`src/rtl/pic_pkg.sv`:
```
// Shared constants and types for the PIC-style peripheral blocks.
// File addresses the input ports decode, plus the pin filter state type.
package pic_pkg;

  localparam logic [6:0] PORTA_ADDR = 7'h06;
  localparam logic [6:0] PORTB_ADDR = 7'h07;

  typedef enum logic {
    F_IDLE = 1'b0,
    F_QUAL = 1'b1
  } filt_state_t;

endpackage

```
`src/rtl/pic_sync_filter.sv`:
```
// Synchroniser plus glitch filter for asynchronous input pins.
// A new value is accepted only after it has been stable for FILTER_CYCLES clocks.
module pic_sync_filter
  import pic_pkg::*;
#(
  parameter int WIDTH         = 8,
  parameter int SYNC_STAGES   = 2,
  parameter int FILTER_CYCLES = 4
) (
  input  logic             i_clk,
  input  logic             i_rst_n,
  input  logic [WIDTH-1:0] i_pin,
  output logic [WIDTH-1:0] o_filtered
);

  localparam int CW = $clog2(FILTER_CYCLES) + 1;
  localparam logic [CW-1:0] CNT_LAST = CW'(FILTER_CYCLES - 1);

  logic [SYNC_STAGES-1:0][WIDTH-1:0] r_sync;
  logic [WIDTH-1:0]                  w_s;
  logic [WIDTH-1:0]                  r_cand;
  logic [WIDTH-1:0]                  r_filtered;
  logic [CW-1:0]                     r_cnt;
  filt_state_t                       r_state;

  always_ff @(posedge i_clk or negedge i_rst_n) begin
    if (!i_rst_n) begin
      r_sync <= '0;
    end else begin
      r_sync <= {r_sync[SYNC_STAGES-2:0], i_pin};
    end
  end

  assign w_s = r_sync[SYNC_STAGES-1];

  // A return to the accepted value mid-qualification is a glitch, so it wins over a restart.
  always_ff @(posedge i_clk or negedge i_rst_n) begin
    if (!i_rst_n) begin
      r_state    <= F_IDLE;
      r_cand     <= '0;
      r_cnt      <= '0;
      r_filtered <= '0;
    end else begin
      case (r_state)
        F_IDLE: begin
          if (w_s != r_filtered) begin
            if (FILTER_CYCLES == 1) begin
              r_filtered <= w_s;
            end else begin
              r_cand  <= w_s;
              r_cnt   <= CW'(1);
              r_state <= F_QUAL;
            end
          end
        end
        F_QUAL: begin
          if (w_s == r_filtered) begin
            r_state <= F_IDLE;
          end else if (w_s != r_cand) begin
            r_cand <= w_s;
            r_cnt  <= CW'(1);
          end else if (r_cnt == CNT_LAST) begin
            r_filtered <= r_cand;
            r_state    <= F_IDLE;
          end else begin
            r_cnt <= r_cnt + CW'(1);
          end
        end
        default: r_state <= F_IDLE;
      endcase
    end
  end

  assign o_filtered = r_filtered;

endmodule

```
`src/rtl/pic_in_port.sv`:
```
// Input port for the core's data space: filtered pins, read decode,
// last-read snapshot and a sticky interrupt-on-change flag.
module pic_in_port
  import pic_pkg::*;
#(
  parameter int         WIDTH         = 8,
  parameter int         SYNC_STAGES   = 2,
  parameter int         FILTER_CYCLES = 4,
  parameter logic [6:0] PORT_ADDR     = PORTA_ADDR
) (
  input  logic             i_clk,
  input  logic             i_rst_n,
  input  logic [WIDTH-1:0] i_pin_in,
  input  logic [6:0]       i_address,
  input  logic             i_rd_en,
  input  logic             i_clr_flag,
  input  logic             i_irq_en,
  output logic [WIDTH-1:0] o_data_out,
  output logic             o_data_oe,
  output logic [WIDTH-1:0] o_filtered,
  output logic             o_change_flag,
  output logic             o_irq
);

  logic [WIDTH-1:0] w_filtered;
  logic             w_rd_hit;
  logic             w_mismatch;
  logic [WIDTH-1:0] r_snapshot;
  logic             r_change_flag;

  pic_sync_filter #(
    .WIDTH         (WIDTH),
    .SYNC_STAGES   (SYNC_STAGES),
    .FILTER_CYCLES (FILTER_CYCLES)
  ) u_sync_filter (
    .i_clk      (i_clk),
    .i_rst_n    (i_rst_n),
    .i_pin      (i_pin_in),
    .o_filtered (w_filtered)
  );

  assign w_rd_hit   = i_rd_en && (i_address == PORT_ADDR);
  assign w_mismatch = (w_filtered != r_snapshot);

  // A persisting mismatch re-sets the flag on the same edge a clear arrives.
  always_ff @(posedge i_clk or negedge i_rst_n) begin
    if (!i_rst_n) begin
      r_snapshot    <= '0;
      r_change_flag <= 1'b0;
    end else begin
      if (w_rd_hit) begin
        r_snapshot <= w_filtered;
      end
      r_change_flag <= (r_change_flag & ~i_clr_flag) | w_mismatch;
    end
  end

  assign o_data_oe     = w_rd_hit;
  assign o_data_out    = w_rd_hit ? w_filtered : '0;
  assign o_filtered    = w_filtered;
  assign o_change_flag = r_change_flag;
  assign o_irq         = r_change_flag & i_irq_en;

endmodule

```
`config.mk`:
```
export PLATFORM = asap7
export DESIGN_NAME = pic_in_port
export DESIGN_NICKNAME = d
export VERILOG_FILES = /design/src/rtl/pic_pkg.sv /design/src/rtl/pic_sync_filter.sv /design/src/rtl/pic_in_port.sv
export SDC_FILE = /design/constraint.sdc
export NUM_CORES = 1
export LEC_CHECK = 0
export BUFFER_PORTS_ARGS = -buffer_cell BUFx2_ASAP7_75t_R
export CORE_UTILIZATION = 47
export CORNER = BC
export CTS_CLUSTER_SIZE = 10
export DETAILED_ROUTE_END_ITERATION = 6
export GPL_TIMING_DRIVEN = 0
export MAX_ROUTING_LAYER = M5
export PLACE_DENSITY = 0.68
export REMOVE_ABC_BUFFERS = 1
export SYNTH_ARGS = -nofsm -noshare
export SYNTH_HDL_FRONTEND = slang
export SYNTH_SLANG_ARGS = --single-unit
```
`constraint.sdc`:
```
# times in ps, capacitances in fF
create_clock -name i_clk -period 225 [get_ports i_clk]
set_input_delay 11.25 -clock i_clk [delete_from_list [all_inputs] [get_ports i_clk]]
set_output_delay 11.25 -clock i_clk [all_outputs]
set_load 2 [all_outputs]
```
==> impl_metrics.py <==
metrics = {
    "sta": {
        "tightest_slew_ps": 144,
        "rsz0062_at_grt": "no",
        "finalWorstPathRequiredPeriod_ps": 219,
        "slew_viol_final": 0,
        "relSlewSlack_pct": 55.0,
        "fin_ws_ps": 6.44,
        "tns_ps": 0,
        "finalSetupViolCount": 0,
        "fin_crit_sh_pct": 97.1,
        "max_freq_mhz": 4580,
        "hold_violations": 0,
        "worst_clock_skew_ps": 4.78,
    },
    "synth": {
        "yosysSeqAreaShare_pct": 52.7,
        "syn_avg_cell_area_um2": 0.158,
        "syn_area_um2": 32.4,
        "synth_comb_area_leader": "compound AO/OA/AOI/OAI gates",
        "ys_warn_count": 1,
        "synthCells": 205,
        "synthAdderAreaFrac_pct": 0,
        "synth_cell_type_count": 29,
        "synth-xor-area-share_pct": 8.42,
        "synth-compound-area-share_pct": 17.4,
        "ys_seq_elements": 45,
        "synthSimpleGateAreaFrac_pct": 14.2,
    },
    "power": {
        "seqPwrFrac_pct": 49.6,
        "power_per_cell_area_mw_per_mm2": 12700,
        "power.leakage_nw": 19.8,
        "sw_frac_of_total_pct": 30.5,
        "comb_power_share_pct": 18.8,
        "p_sw_mw": 0.160,
        "p_int_mw": 0.365,
        "ir_drop_mv": 3.98,
        "clkPwrFrac_pct": 31.6,
    },
    "grt": {
        "gr-total-overflow": 0,
        "grt_max_degree": 46,
        "grt_pass1_wl_um": 963,
        "grt_pass1_vias": 2118,
        "grtUsageTotal_pct": 9.02,
    },
    "place": {
        "post-place-ws_ps": -1.05,
        "hpwl_um": 410,
        "dpl_cell_area_um2": 38.2,
        "dp_cells": 340,
        "portBuffers": 38,
        "globalplace.congestion": 0.589,
    },
    "floorplan": {
        "core_um2": 66.9,
        "die-area_um2": 106,
        "fp-row-count": 30,
        "io_pins": 39,
        "die_height_um": 10.3,
        "start_util_pct": 48.4,
        "die_w_um": 10.3,
    },
    "finish": {
        "nets": 340,
        "finalInstanceArea_um2": 41.4,
        "post-route-util_pct": 61.9,
        "syn2layout_area_growth_pct": 27.9,
        "multiInputGateArea_um2": 13.0,
        "n_antenna_cell": 0,
        "drive_above_1_share_pct": 43.3,
        "final_cells": 381,
        "seqCellArea_um2": 17.1,
        "fill_cells": 363,
    },
    "setup_path": {
        "required_ps": 253,
        "start_kind": "flop",
        "cp_max_fo": 15,
        "cp_data_arrival_time_ps": 246,
        "crit_path_end_kind": "flop",
        "crit_type": "reg -> reg",
    },
    "detailed_routing": {
        "drc": 0,
        "avgRoutedWirePerCell_um": 1.51,
        "wl_m3_um": 286,
        "viasPerCell": 5.97,
        "first_pass_iters": 2,
        "antenna_left": 0,
        "num_vias": 2275,
        "first_iter_violations": 20,
        "wl_m2_um": 226,
        "drt-total-wl_um": 576,
        "dr_wl_m4_um": 39,
    },
    "cts": {
        "clock-root-buffer": "BUFx2",
        "clk_latency_ps": 42,
        "cts.htree.levels": 2,
        "cts_buffers": 5,
        "clk_path_buf_depth": 2,
        "cts_setup_buffers": 0,
        "clk_pin_slew_worst_paths_ps": 31,
        "cts.sinks": 45,
        "cts_tree": "built",
    },
    "run_status": {
        "status": "finished clean",
    },
    "flow_run": {
        "drv_cap": 0,
    },
    "worst_hold_path": {
        "hold_path_class": "in -> async",
    },
}
==> synthesized netlist by cell type (all sizes together) <==
cell        n  share of area, %
AOI22       2              0.90
OA21       18               5.7
OR4        13               4.1
OR5         1              0.36
AOI221      1              0.63
AO222       1              0.54
AO221       1              0.45
AND4        4               1.3
TIEHI       1              0.14
DFFASRHQN  45                53
BUF         7               1.8
OA222       2               1.1
XNOR2       8               4.0
OR3         7               1.9
NAND2       9               2.6
INV        39               5.3
XOR2        9               4.5
NOR3        1              0.50
AO22        3               1.2
NOR2        1              0.27
OAI21       1              0.36
OR2         1              0.27
AO21        3              0.81
OA211       7               2.5
AOI21       9               3.2
AND2       11               3.0
==> cell type report <==
type	count	area share, %
Sequential cell	45	41.2
Multi-Input combinational cell	113	31.4
Timing Repair Buffer	71	12.5
Tie cell	45	4.75
Tap cell	60	4.23
Inverter	39	4.12
Clock buffer	6	1.44
Clock inverter	2	0.352
==> power by group through the flow <==
stage	combinational [mW]	clock [mW]	sequential (mW)
after global routing	0.103	0.176	0.262
after floorplan	0.0672	0	0.265
final	0.0985	0.166	0.260
after global placement	0.0848	0	0.267
after detailed placement	0.0855	0	0.268
after CTS	0.0950	0.168	0.261
==> layer usage <==
metal	GRT usage [%]	vias to the layer above	share of wire [%]
M1	-	870	-
M2	15.2	1242	39
M3	14.2	126	50
M4	1.87	37	6.8
M5	2.61	0	4.2
M6	-	0	0
M7	-	-	0
==> final timing paths <==
| kind | startpoint | end | slack, ps | cells past startpoint |
|---|---|---|---|---|
| worst max-delay path | u_sync_filter.w_s[7] | u_sync_filter.o_filtered[7] | 6 | 5 |
| worst min-delay path | i_rst_n | u_sync_filter.r_sync[7] | 1 | 2 |
| worst max register to register | u_sync_filter.w_s[7] | u_sync_filter.o_filtered[7] | 6 | 5 |
| worst min register to register | u_sync_filter.r_sync[5] | u_sync_filter.w_s[5] | 29 | 1 |
| max in group asynchronous | i_rst_n | u_sync_filter.o_filtered[7] | 190 | 2 |
| min in group i_clk | i_pin_in[6] | u_sync_filter.r_sync[6] | 13 | 5 |
==> per-stage QoR <==
step | hold WS, ps | power (mW)
after floorplan | -5.65 | 0.332
after global placement | 12.3 | 0.352
after detailed placement | 12.4 | 0.353
after CTS | 0.0411 | 0.524
after global routing | 2.87 | 0.541
final | 1.19 | 0.525
==> cells in the final DEF, fill, tap and decap left out, types with 7 or more instances in the layout <==
cell type    Yosys  final
AND2x2          11     11
DFFASRHQNx1     45     45
XOR2x2           9      9
INVx1           39     39
AOI21x1          9      9
XNOR2x2          8      8
TIEHIx1          1     45
NAND2x1          8      8
OR4x1           13     12
OA21x2          18     18
BUFx2            4     76
OR3x1            7      7
OA211x2          7      7
==> kinds of logic after synthesis <==
| family | after synthesis |
|---|---|
| XOR/XNOR | 17 |
| flip-flops | 45 |
| AND/OR/NAND/NOR | 48 |
| AO/OA/AOI/OAI | 48 |
| buffers and inverters | 46 |
| other | 1 |
==> registers in the layout, summed over array words and instances, names as in the netlist <==
register,flops
u_sync_filter.o_filtered,8
u_sync_filter.r_state,1
u_sync_filter.w_s,8
r_snapshot,8
o_change_flag,1
u_sync_filter.r_sync,8
u_sync_filter.r_cand,8
u_sync_filter.r_cnt,3
==> repair_timing <==
action | 4_1_cts | 5_1_grt
pin swaps | 0 | 1
hold buffers | 25 | 8
hold endpoints to repair | 53 | 8
setup endpoints to repair | 7 | 15
gates resized for setup | 1 | 1
==> worst max-delay path, cell delays in order, from the launching register on <==
cell,delay [ps]
DFFASRHQNx1,58
XNOR2x2,30
AND4x1,20
NAND2x2,29
AND4x2,44
OA21x2,20
Power figures use the tool's default switching activity.
